<file path="config.mk">
export PLATFORM = ihp-sg13g2
export DESIGN_NAME = uart_rx
export DESIGN_NICKNAME = d
export VERILOG_FILES = /design/src/rtl/vs_uart_pkg.sv /design/src/rtl/sync_2ff.sv /design/src/rtl/uart_rx.sv
export SDC_FILE = /design/constraint.sdc
export NUM_CORES = 1
export LEC_CHECK = 0
export BUFFER_PORTS_ARGS = -buffer_cell sg13g2_buf_4
export CAP_MARGIN = 20
export CORE_ASPECT_RATIO = 1.5
export CORE_MARGIN = 20
export CORE_UTILIZATION = 25
export CTS_BUF_LIST = sg13g2_buf_2
export DETAILED_ROUTE_END_ITERATION = 6
export PLACE_DENSITY = 0.39
export SLEW_MARGIN = 10
export SYNTH_ARGS = -nofsm -noshare
export SYNTH_HDL_FRONTEND = slang
export SYNTH_SLANG_ARGS = --single-unit
</file>
<file path="constraint.sdc">
create_clock -name clk -period 1.1 [get_ports clk]
set_input_delay 0.11 -clock clk [delete_from_list [all_inputs] [get_ports clk]]
set_output_delay 0.11 -clock clk [all_outputs]
set_load 0.1 [all_outputs]
</file>
<file path="src/rtl/vs_uart_pkg.sv">
// Shared UART definitions: receiver state encoding, frame geometry and parity helper.
// Intended for reuse by uart_rx and a future uart_tx.
package vs_uart_pkg;

    localparam int UART_DATA_BITS    = 8;
    localparam int UART_CLKS_PER_BIT = 434;

    typedef enum logic [2:0] {
        IDLE   = 3'd0,
        START  = 3'd1,
        DATA   = 3'd2,
        PARITY = 3'd3,
        STOP   = 3'd4,
        BREAK  = 3'd5
    } rx_state_t;

    // Parity bit that makes the total count of ones (data + parity) even.
    function automatic logic even_parity(input logic [UART_DATA_BITS-1:0] data);
        return ^data;
    endfunction

endpackage

</file>
<file path="src/rtl/sync_2ff.sv">
// Two-flop synchroniser for a single asynchronous input, with a configurable reset level.
module sync_2ff #(
    parameter logic RESET_VAL = 1'b1
) (
    input  logic clk,
    input  logic rst,
    input  logic d,
    output logic q
);

    logic meta_r;

    // Metastability filter: d -> meta_r -> q.
    always_ff @(posedge clk) begin
        if (rst) begin
            meta_r <= RESET_VAL;
            q      <= RESET_VAL;
        end else begin
            meta_r <= d;
            q      <= meta_r;
        end
    end

endmodule

</file>
<file path="src/rtl/uart_rx.sv">
// 8N1 serial receiver (8O1/8E1 when UART_RX_PARITY_EN is defined); emits good bytes with a
// one-cycle rxfinish strobe and flags framing/parity errors without ever emitting a bad byte.
module uart_rx
    import vs_uart_pkg::*;
#(
    parameter int CLKS_PER_BIT = UART_CLKS_PER_BIT,
    parameter int PARITY_ODD   = 0
) (
    input  logic       clk,
    input  logic       rst,
    input  logic       rx,
    output logic [7:0] rxdata,
    output logic       rxfinish,
    output logic       frame_err,
    output logic       parity_err,
    output logic       busy
);

    localparam int TW   = $clog2(CLKS_PER_BIT);
    localparam int HALF = CLKS_PER_BIT / 32'sd2;
    localparam logic [TW-1:0] T_ZERO  = TW'(32'sd0);
    localparam logic [TW-1:0] T_ONE   = TW'(32'sd1);
    localparam logic [TW-1:0] HALF_TC = TW'(HALF - 32'sd1);
    localparam logic [TW-1:0] BIT_TC  = TW'(CLKS_PER_BIT - 32'sd1);

    logic                      rx_s;
    logic                      tc_s;
    logic                      load_s;
    logic                      ferr_s;
    rx_state_t                 state_r, state_nxt_s;
    logic [TW-1:0]             timer_r, timer_nxt_s;
    logic [2:0]                bit_idx_r, bit_idx_nxt_s;
    logic [UART_DATA_BITS-1:0] shreg_r, shreg_nxt_s;

`ifdef UART_RX_PARITY_EN
    logic par_bad_r, par_bad_nxt_s;
    logic perr_s;
    logic parity_err_r;
    assign parity_err = parity_err_r;
`else
    // No parity bit on the line; the parity sense has no effect in this build.
    assign parity_err = 1'b0 & PARITY_ODD[0];
`endif

    sync_2ff #(.RESET_VAL(1'b1)) u_sync (
        .clk (clk),
        .rst (rst),
        .d   (rx),
        .q   (rx_s)
    );

    assign tc_s = (timer_r == BIT_TC);

    // Next-state, bit timer, shifter and completion decisions.
    always_comb begin
        state_nxt_s   = state_r;
        timer_nxt_s   = timer_r + T_ONE;
        bit_idx_nxt_s = bit_idx_r;
        shreg_nxt_s   = shreg_r;
        load_s        = 1'b0;
        ferr_s        = 1'b0;
`ifdef UART_RX_PARITY_EN
        par_bad_nxt_s = par_bad_r;
        perr_s        = 1'b0;
`endif
        case (state_r)
            IDLE: begin
                timer_nxt_s = T_ZERO;
                if (!rx_s) begin
                    state_nxt_s = START;
                end else begin
                    state_nxt_s = IDLE;
                end
            end
            START: begin
                // Re-check the line mid start bit to reject glitches.
                if (timer_r == HALF_TC) begin
                    timer_nxt_s = T_ZERO;
                    if (rx_s) begin
                        state_nxt_s = IDLE;
                    end else begin
                        state_nxt_s   = DATA;
                        bit_idx_nxt_s = 3'd0;
                    end
                end else begin
                    state_nxt_s = START;
                end
            end
            DATA: begin
                if (tc_s) begin
                    timer_nxt_s = T_ZERO;
                    shreg_nxt_s = {rx_s, shreg_r[UART_DATA_BITS-1:1]};
                    if (bit_idx_r == 3'd7) begin
`ifdef UART_RX_PARITY_EN
                        state_nxt_s = PARITY;
`else
                        state_nxt_s = STOP;
`endif
                    end else begin
                        bit_idx_nxt_s = bit_idx_r + 3'd1;
                    end
                end else begin
                    state_nxt_s = DATA;
                end
            end
            PARITY: begin
`ifdef UART_RX_PARITY_EN
                if (tc_s) begin
                    timer_nxt_s   = T_ZERO;
                    par_bad_nxt_s = (rx_s != (even_parity(shreg_r) ^ PARITY_ODD[0]));
                    state_nxt_s   = STOP;
                end else begin
                    state_nxt_s = PARITY;
                end
`else
                timer_nxt_s = T_ZERO;
                state_nxt_s = IDLE;
`endif
            end
            STOP: begin
                if (tc_s) begin
                    timer_nxt_s = T_ZERO;
`ifdef UART_RX_PARITY_EN
                    par_bad_nxt_s = 1'b0;
`endif
                    if (rx_s) begin
                        state_nxt_s = IDLE;
`ifdef UART_RX_PARITY_EN
                        if (par_bad_r) begin
                            perr_s = 1'b1;
                        end else begin
                            load_s = 1'b1;
                        end
`else
                        load_s = 1'b1;
`endif
                    end else begin
                        ferr_s      = 1'b1;
                        state_nxt_s = BREAK;
                    end
                end else begin
                    state_nxt_s = STOP;
                end
            end
            BREAK: begin
                timer_nxt_s = T_ZERO;
                if (rx_s) begin
                    state_nxt_s = IDLE;
                end else begin
                    state_nxt_s = BREAK;
                end
            end
            default: begin
                timer_nxt_s = T_ZERO;
                state_nxt_s = IDLE;
            end
        endcase
    end

    // State, datapath and registered strobe outputs.
    always_ff @(posedge clk) begin
        if (rst) begin
            state_r   <= IDLE;
            timer_r   <= T_ZERO;
            bit_idx_r <= 3'd0;
            shreg_r   <= 8'h00;
            rxdata    <= 8'h00;
            rxfinish  <= 1'b0;
            frame_err <= 1'b0;
            busy      <= 1'b0;
        end else begin
            state_r   <= state_nxt_s;
            timer_r   <= timer_nxt_s;
            bit_idx_r <= bit_idx_nxt_s;
            shreg_r   <= shreg_nxt_s;
            if (load_s) begin
                rxdata <= shreg_r;
            end else begin
                rxdata <= rxdata;
            end
            rxfinish  <= load_s;
            frame_err <= ferr_s;
            busy      <= (state_nxt_s != IDLE);
        end
    end

`ifdef UART_RX_PARITY_EN
    // Latched parity verdict and its error strobe.
    always_ff @(posedge clk) begin
        if (rst) begin
            par_bad_r    <= 1'b0;
            parity_err_r <= 1'b0;
        end else begin
            par_bad_r    <= par_bad_nxt_s;
            parity_err_r <= perr_s;
        end
    end
`endif

endmodule
</file>
==> results.md, run 1 <==
* Outcome: finished clean
* Post-Layout Cell Count at 302
* Tapcells at 0
* Multi-input logic area at approximately 0.0015 mm2
* Worst Skew at 0.0138 ns
* Hold Path End: shreg_r[7]
* Pins over their fanout limit at 0
* Die area at 0.0239 mm2
* TNS Setup at 0 ns
* Hold slack final at 0.213 ns
* # port buffers at 13
* Worst R2R Path Depth at 7
* WL Metal4 at 148 um
* Initial antenna violation count at 0
* Netlist cell types at 28
* Finished layout cell area at 0.00437 mm2
* Largest net degree at the start of global routing at 9
* Via/cell ratio at roughly 5.1
* CP Launch Type: flip-flop
* Min-delay worst type: input pin to flip-flop
* DRT Pass-1 Iters at 4
* Clock transition at path regs at 0.07 ns
* Initial detailed-routing violation count at 113
* WHS Path Cells at 3
* Grt ovf at 0
* YS warnings at 1
* Final Max Tran Viols at 0
* Final min period at 1.08 ns
* Worst Min Path Start: rst
* Layout Nets at 300
* Critical path class: flip-flop to flip-flop
* Leading cell type in the layout, fill and taps excluded: buf_1
* CTS Sinks at 36
* Later-pin clock latency in the skew report at 0.26 ns
* # rows at 36
* Fin util at 34.7%
* Critical Path RT at 1.25 ns
* Worst Setup End Kind: flip-flop
* Highest-count cells in the layout ignoring fill and taps: buf_1 (38), tiehi (36), dfrbpq_1 (31), buf_2 (23), nand2_1 (18)
* Xor and xnor fraction of the mapped netlist area at 2.68%
* Critical R2R Launch: timer_r[4]
* Fmax at 0.930 GHz
* Clock buffer count from CTS at 9
* Core ar. at 0.0126 mm2
* Num ports at 15
* Worst-Margin Slew at 0.218 ns
* Via count at 1,535
* Simple-Gate Fraction of Synth Area at 24.3%
* Drt total wl at 6340 um
* RD Place Congestion at 0.467
* Final Hold Viols at 0
* CP Cell Sequence: nand2_2 > or4_1 > buf_1 > nor4_1 > buf_2 > a21o_1 > nand3b_1
* Clk Tree Root Cell: buf_2
* Starting Density at 25.8%
* Max-cap viol count at 0
* Largest family of logic cells by synthesized area: simple AND/OR/NAND/NOR gates
* Mapped cell area at 0.00325 mm2
* RSZ-0062 raised after global routing: true
* Cell accounting for the most synthesized area: dfrbpq_1
* Cell count after placement at 271
* Pwr/cell area at 561 mW/mm2
* DR DRC count at 0
* DP Wirelength at a little under 5000 um
* Routed length per placed instance at roughly 21 um
* R2R setup slack at 0.02 ns
* Max rail drop VDD at around 3.0 mV
* Layout cell share with drive strength beyond 1 at 23.5%
* TritonCTS clock tree: done
* Crit path max fanout at 3
* Global Route Usage Sum at 3.97%
* Metal3 WL at 2330 um
* Die H at about 180 um
* Die width at 133 um
* Reg area at 0.00177 mm2
* Compound-cell area share of the yosys netlist at 9.88%
* Period utilisation layout at 97.8%
* Final setup violation count at 0
* Critical Path Slowest Stage Cell: dfrbpq_2
* Share of the synthesized area in the top cell type at 54.3%
* Synth top area cells: dfrbpq_1 (54%), nand2_1 (5.4%), mux2_1 (5.0%), a21oi_1 (4.7%), and2_1 (3.9%)
* Static leakage at 0.525 uW
* Avg Cell Area, Syn at 17.0 um2
* FF+latch count, synth at 36
* Fill cell count at 864
* Crit-path max cell delay at 0.21 ns
* Mapped Cells at 191
* Max clock buf depth at 2
* First-pass GRT wire length at 10,000 um
* Post-synthesis sequential area ratio at 54.3%
* Cell Area, Placed at 0.00397 mm2
* Ant. Diodes at 0
* Reg-to-reg endpoint: busy
* Vias in the first global route at between 1,500 and 2,000
* WL Metal2 at 3870 um
* DRT antenna net count at 0
* H-tree Lvls at 3
* WP data arrival at 1.22 ns
* Slew headroom at slightly above 90%
* Share of synthesized area spent on multiplexers at 5.03%
* Area delta synth->final at 34.5%
[through the flow]
stage | setup slack, ns | power (uW)
floorplan | 0.0230 | 1880
global placement | 0.00469 | 1930
detailed placement | -0.00882 | 1930
CTS | -0.00724 | 2480
global route | -0.0659 | 2560
finish | 0.0242 | 2450
[report_power, final]
group          total [uW]  internal [uW]  switching [uW]
Sequential           1770           1770            4.68
Clock                 547            224             323
Combinational         133           40.9            92.4
Total                2450           2030             420
[sequential cells by signal, summed over array words and instances, names as in the netlist]
name           flops
timer_r            9
u_sync.q           1
rxfinish           1
busy               1
shreg_r            8
u_sync.meta_r      1
bit_idx_r          3
rxdata             8
frame_err          1
state_r            3
[cells in the mapped netlist]
| master | count |
|---|---|
| nand2_2 | 1 |
| buf_4 | 1 |
| nand3b_1 | 2 |
| nor4_2 | 1 |
| a22oi_1 | 4 |
| or4_1 | 1 |
| a21o_1 | 4 |
| a21oi_1 | 17 |
| xor2_1 | 2 |
| nor3_2 | 1 |
| dfrbpq_1 | 36 |
| nand4_1 | 3 |
| nand2_1 | 24 |
| nor4_1 | 3 |
| tiehi | 1 |
| xnor2_1 | 4 |
| mux2_1 | 9 |
| and2_1 | 14 |
| nor2b_1 | 5 |
| nor2_1 | 11 |
| nor3_1 | 6 |
| inv_1 | 8 |
| o21ai_1 | 8 |
| or2_1 | 4 |
| nand3_1 | 11 |
| buf_1 | 7 |
| tielo | 1 |
| nand2b_1 | 2 |
[critical path, delay by kind of cell, from the launching register on]
kind	cells	cell delay, ns
and+or+nand+nor	4	0.50
buffers and inverters	2	0.20
AOI/OAI and AO/OA	1	0.08
DFF	1	0.21
[area by class of cell]
| type | instances | area share (%) |
|---|---|---|
| Multi-Input combinational cell | 137 | 33.7 |
| Clock buffer | 12 | 2.49 |
| Timing Repair Buffer | 68 | 15.6 |
| Tie cell | 37 | 6.15 |
| Sequential cell | 36 | 40.6 |
| Inverter | 8 | 0.997 |
| Clock inverter | 4 | 0.498 |
[worst max path at each step]
stage,slack [ns],cells past startpoint,from,to
final,0.02,7,timer_r[4],busy
after global routing,-0.07,6,timer_r[8],rxdata[4]
after CTS,-0.007,6,timer_r[4],timer_r[5]
after detailed placement,-0.009,6,timer_r[8],timer_r[5]
after global placement,0.005,6,timer_r[8],timer_r[5]
after floorplan,0.02,6,timer_r[0],rxdata[0]
[logic make-up after synthesis]
group	count (synthesis)
xor gates and xnor gates	6
AOI/OAI and AO/OA	33
muxes	9
and+or+nand+nor	89
other	2
DFF	36
buffers and inverters	16
[timing repair]
action,4_1_cts,5_1_grt
pin swaps,4,18
setup buffers,4,11
gates resized for setup,2,31
endpoints found under the hold margin,0,1
hold buffers,0,1
endpoints found under the setup margin,15,31
[layer usage]
| metal | GRT usage, % | share of wire, % |
|---|---|---|
| Metal2 | 11.7 | 61 |
| Metal4 | 0 | 2.3 |
| Metal5 | 0 | 0 |
| Metal3 | 5.15 | 37 |
Power figures use the tool's default switching activity.
==> run 2, diff against run 1 <==
--- a/config.mk
+++ b/config.mk
@@ -9,10 +9,10 @@
 export CAP_MARGIN = 20
 export CORE_ASPECT_RATIO = 1.5
 export CORE_MARGIN = 20
-export CORE_UTILIZATION = 25
+export CORE_UTILIZATION = 54
 export CTS_BUF_LIST = sg13g2_buf_2
 export DETAILED_ROUTE_END_ITERATION = 6
-export PLACE_DENSITY = 0.39
+export PLACE_DENSITY = 0.75
 export SLEW_MARGIN = 10
 export SYNTH_ARGS = -nofsm -noshare
 export SYNTH_HDL_FRONTEND = slang
==> results.md, run 2 (synthesized netlist as in run 1, its figures left out) <==
* Worst Min Path Start: rx
* Pins over their fanout limit at 0
* Starting Density at a little under three fifths
* PnR worst setup slack at roughly 0.035 ns
* Highest-count cells in the layout ignoring fill and taps: tiehi (36), dfrbpq_1 (31), buf_1 (26), nand2_1 (21), buf_2 (16)
* Die area at around 0.014 mm2
* Outcome: finished clean
* Reg-to-reg endpoint: busy
* H-tree Lvls at 3
* DR DRC count at 0
* Cts hold-fix bufs at 0
* Final Max Tran Viols at 0
* Pwr/cell area at 589 mW/mm2
* Most flops, register: timer_r
* First-pass GRT wire length at 8830 um
* Initial detailed-routing violation count at 107
* Die H at 135 um
* DP Wirelength at 4340 um
* Die width at 103 um
* # port buffers at 13
* Area delta synth->final at 26.0%
* RSZ-0062 raised after global routing: true
* Largest net degree at the start of global routing at 9
* Hold slack final at 0.0384 ns
* Layout cell share with drive strength beyond 1 at 18.6%
* Layout Nets at roughly 280
* Crit path max fanout at 3
* Number of flip-flops under the largest register name at 9
* CP Launch Type: flip-flop
* DRT Pass-1 Iters at 4
* Routed length per placed instance at 19.8 um
* Via/cell ratio at 5.52
* Worst Setup End Kind: flip-flop
* Via count at around 1,500
* Period utilisation layout at ~97%
* Ant. Diodes at 0
* Worst Skew at approximately 0.0094 ns
* Clock transition at path regs at roughly 0.060 ns
* Core ar. at 0.00570 mm2
* WP data arrival at 1.20 ns
* Leading cell type in the layout, fill and taps excluded: tiehi
* Final setup violation count at 0
* Max-cap viol count at 0
* WHS Path Cells at 2
* Post-Layout Cell Count at 280
* Worst R2R Path Depth at 5
* Cell count after placement at 258
* Final min period at 1.06 ns
* Initial antenna violation count at 0
* Tapcells at 0
* Clk Tree Root Cell: buf_2
* Critical R2R Launch: timer_r[4]
* Fmax at between 0.9 and 1 GHz
* Max clock buf depth at 2
* Slew headroom at 90.9%
* Later-pin clock latency in the skew report at 0.25 ns
* Max rail drop VDD at 4.70 mV
* Clock buffer count from CTS at 9
* RD Place Congestion at 0.467
* Drt total wl at 5530 um
* Final Hold Viols at 0
* Critical Path RT at 1.24 ns
* TritonCTS clock tree: done
* Regs by FF count: timer_r x9, rxdata x8, shreg_r x8
* Grt ovf at 0
* Worst-Margin Slew at 0.228 ns
* DRT antenna net count at 0
* Hold Path End: u_sync.meta_r
* Critical path class: flip-flop to flip-flop
* # rows at 24
* CTS Sinks at 36
* Pre-CTS setup slack at -0.0335 ns
* TNS Setup at 0 ns
* Global Route Usage Sum at 5.97%
* Num ports at 15
* R2R setup slack at approximately 0.035 ns
* Static leakage at 0.120 uW
* Min-delay worst type: input pin to flip-flop
* Vias in the first global route at about 1,500
run 2: cell types whose count changed in the layout (fill, tap and decap cells not counted), sizes merged:
cell,change
buf,-21
dlygate4sd3,-1
run 2: power by group:
| part | switching, uW | internal (uW) |
|---|---|---|
| clock network | 290 | 223 |
| logic | 83.6 | 34.0 |
| registers | 6.95 | 1770 |
run 2: worst max-delay path by stage:
stage / start / end / slack [ns] / cells after the start
6_report: timer_r[4] / busy / 0.04 / 5
5_1_grt: timer_r[4] / rxdata[4] / -0.06 / 6
4_1_cts: timer_r[5] / timer_r[5] / -0.01 / 6
3_5_place_dp: timer_r[5] / timer_r[5] / -0.03 / 6
3_3_place_gp: timer_r[5] / busy / -0.02 / 6
2_1_floorplan: timer_r[0] / rxdata[0] / 0.02 / 6
run 2: stage by stage:
stage	power [uW]	util, %	cell area (um2)
3_5_place_dp	1920	67.5	3850
3_3_place_gp	1910	67.5	3850
5_1_grt	2470	71.7	4090
6_report	2410	71.7	4090
4_1_cts	2410	69.9	3990
2_1_floorplan	1880	-	3510
run 2: what timing repair did:
item | 4_1_cts | 5_1_grt
pin swaps | 0 | 11
resized for setup | 2 | 18
setup buffers | 0 | 6
gates cloned | 0 | 0
setup endpoints to repair | 4 | 29
run 2: final cells by class:
class	count	area, um2
timing repair buffer	46	466
fill	276	1610
inverter	8	43.5
clock buffer	12	109
clock inverter	4	21.8
multi-input combinational	137	1410
tie	37	269
sequential	36	1770
run 2: critical path, stage by stage, from the launching register on:
cell      delay, ns
dfrbpq_2       0.20
nand2_2        0.07
or4_1          0.23
nor4_1         0.24
a21o_1         0.14
nand3b_1       0.07
run 2: routing by layer:
layer | up-vias | GRT usage [%] | routed length, um
Metal3 | 63 | 7.40 | 1890
Metal2 | 669 | 18.1 | 3280
Metal5 | - | 0 | 7
Metal4 | 2 | 0 | 358
Metal1 | 811 | - | -
==> run 3, diff against run 2 <==
--- a/config.mk
+++ b/config.mk
@@ -16,4 +16,5 @@
 export SLEW_MARGIN = 10
 export SYNTH_ARGS = -nofsm -noshare
 export SYNTH_HDL_FRONTEND = slang
+export SYNTH_HIERARCHICAL = 1
 export SYNTH_SLANG_ARGS = --single-unit
==> results.md, run 3 <==
* Outcome: finished, violations left
* Violated checks: negative setup slack
* First-pass GRT wire length at 8580 um
* R2R setup slack at -0.06 ns
* Netlist cell types at 32
* Pint at 1960 uW
* Pwr/cell area at roughly 540 mW/mm2
* Critical R2R Launch: timer_r[6]
* Fill cell count at 249
* Mapped cell area at 0.00323 mm2
* Leading cell type in the layout, fill and taps excluded: buf_1
* Die area at ~0.014 mm2
* Top_reg_cell synth: dfrbpq_1
* Synth top cells by count: dfrbpq_1 (36), nand2_1 (33), a21oi_1 (22)
* Reg-to-reg endpoint: shreg_r[7]
* Min-delay worst type: input pin to flip-flop
* Final Max Tran Viols at 0
* TritonCTS clock tree: done
* Via/cell ratio at 5.46
* WP buf/inv at 4
* Mapped Cells at 192
* Switching part of the total at 15.6%
* Ant. Diodes at 0
* Crit-path max cell delay at 0.20 ns
* Crit path max fanout at 8
* DRT Pass-1 Iters at 4
* Post-synthesis sequential area ratio at 54.6%
* Max-cap viol count at 0
* Most flops, register: timer_r
* Cell accounting for the most synthesized area: dfrbpq_1
* Static leakage at approximately 0.11 uW
* Core ar. at around 0.0057 mm2
* Finished layout cell area at 0.00426 mm2
* Worst-Margin Slew at a little under 0.2 ns
* CTS Sinks at 36
* Hold Path End: timer_r[2]
* WL Metal4 at 173 um
* Synth top area cells: dfrbpq_1 (55%), nand2_1 (7.4%), a21oi_1 (6.2%), o21ai_1 (3.7%), nor2_1 (3.4%)
* Share of the synthesized area in the top cell type at 54.6%
* Initial detailed-routing violation count at 80
* PnR worst setup slack at -0.0566 ns
* Layout cell share with drive strength beyond 1 at 29.2%
* H-tree Lvls at 3
* Worst R2R Path Depth at 8
* Tapcells at 0
* YS warnings at 4
* Regs by FF count: timer_r x9, rxdata x8, shreg_r x8
* Worst Min Path Start: rst
* # rows at 24
* Vias in the first global route at 1,441
* Critical Path RT at 1.24 ns
* Max clock buf depth at 2
* Global Route Usage Sum at under 10%
* Critical path class: flip-flop to flip-flop
* WP data arrival at 1.29 ns
* CP Cell Sequence: buf_2 > nor2b_2 > nand4_1 > buf_1 > buf_2 > buf_8 > o21ai_1 > a21oi_1
* Critical Path Slowest Stage Cell: dfrbpq_2
* Clk Tree Root Cell: buf_2
* Most common cell in the netlist: dfrbpq_1
* DP Wirelength at 4340 um
* Avg Cell Area, Syn at 16.8 um2
* Die width at between 100 and 150 um
* Cts hold-fix bufs at 0
* Max rail drop VDD at 4.73 mV
* # port buffers at 13
* Period utilisation layout at 105%
* CP Launch Type: flip-flop
* RD Place Congestion at ~0.46
* Sequential share of power at 76.2%
* Worst Skew at 0.0143 ns
* Pins over their fanout limit at 0
* Slew headroom at 92.2%
* RSZ-0062 raised after global routing: true
* Layout Nets at 292
* Cell family with most CP delay: buffers and inverters
* Via count at approximately 1,600
* Number of flip-flops under the largest register name at 9
* Clock share of power at 20.4%
* Later-pin clock latency in the skew report at 0.26 ns
* Largest net degree at the start of global routing at 9
* Metal3 WL at 1960 um
* Die H at 135 um
* WHS Path Cells at 2
* Hold slack final at 0.0285 ns
* Net switching power figure at 361 uW
* Clock transition at path regs at 0.07 ns
* Final setup violation count at 22
* Area delta synth->final at 32.0%
* Highest-count cells in the layout ignoring fill and taps: buf_1 (39), tiehi (36), dfrbpq_1 (29), nand2_2 (18)
* WL Metal2 at 3560 um
* Worst Setup End Kind: flip-flop
* Grt ovf at 0
* Starting Density at 56.6%
* Logic pwr share at 3.4%
* FF+latch count, synth at 36
* DRT antenna net count at 0
* Most frequent cell on the critical path: buf_2
* Final Hold Viols at 0
* Initial antenna violation count at 0
* Fmax at 0.865 GHz
* TNS Setup at -0.564 ns
* DR DRC count at 0
* Clock buffer count from CTS at 9
* Final min period at 1.16 ns
* Tot Pwr at between 2000 and 2500 uW
* Routed length per placed instance at a little under 20 um
* Drt total wl at 5690 um
* Cell count after placement at 266
* Post-Layout Cell Count at 291
* Num ports at 15
* Cell Area, Placed at ~0.0038 mm2
[run 3: cell count changes in the layout (fill, tap and decap cells not counted), moves of 7 or more]
cell / before / now
and2_1: 13 / 3
buf_1: 26 / 39
mux2_1: 9 / 0
nand2_2: 4 / 18
nand3_1: 11 / 3
nor2_2: 3 / 10
[run 3: worst max path at each step]
| stage | from | endpoint | slack (ns) | cells past startpoint |
|---|---|---|---|---|
| after floorplan | timer_r[6] | bit_idx_r[1] | 0.05 | 5 |
| after global placement | timer_r[6] | shreg_r[7] | -0.05 | 7 |
| after detailed placement | timer_r[8] | shreg_r[7] | -0.09 | 6 |
| after CTS | timer_r[6] | busy | -0.01 | 6 |
| after global routing | timer_r[6] | busy | -0.08 | 7 |
| final | timer_r[6] | shreg_r[7] | -0.06 | 8 |
[run 3: per-layer routing]
| layer | GRT usage (%) | vias up | share of wire (%) |
|---|---|---|---|
| Metal2 | 17.4 | 709 | 63 |
| Metal4 | 0 | 0 | 3.0 |
| Metal3 | 6.91 | 37 | 34 |
| Metal5 | 0 | - | 0 |
| Metal1 | - | 842 | - |
[run 3: metrics by stage]
step / setup slack (ns) / utilization [%]
final: -0.0566 / 74.7
after global routing: -0.0846 / 74.7
after global placement: -0.0486 / 67.4
after CTS: -0.0105 / 70.1
after detailed placement: -0.0887 / 67.4
after floorplan: 0.0497 / -
[run 3: area by class of cell]
cell class	count	area [um2]	area share [%]
Sequential cell	36	1780	41.7
Inverter	4	23.6	0.553
Timing Repair Buffer	62	602	14.1
Clock buffer	9	81.6	1.92
Clock inverter	4	21.8	0.511
Tie cell	37	269	6.30
Multi-Input combinational cell	139	1490	34.9
[run 3: kinds of logic after synthesis]
logic type	count (synthesis)	share of synthesized area [%]
buffers and inverters	14	3.54
other	3	0.675
and+or+nand+nor	90	25.3
xor gates and xnor gates	8	3.60
AOI/OAI and AO/OA	41	12.3
DFF	36	54.6
[run 3: power by group through the flow]
stage	clock [uW]	combinational (uW)	sequential, uW
floorplan	0	42.3	1800
global placement	0	68.0	1790
detailed placement	0	69.5	1790
CTS	484	69.6	1760
global route	527	84.9	1760
finish	473	78.0	1770
[run 3: what timing repair did]
item,in CTS,in global routing
resized for setup,7,52
pin swaps,5,44
gates cloned,0,0
endpoints found under the setup margin,24,31
setup buffers,5,8
[run 3: worst reg2reg max path: cells and delay by family (launching register included)]
family                 cells  stage delay (ns)
buffers and inverters      4             0.38
and+or+nand+nor            2             0.26
DFF                        1             0.20
AOI/OAI and AO/OA          2             0.20
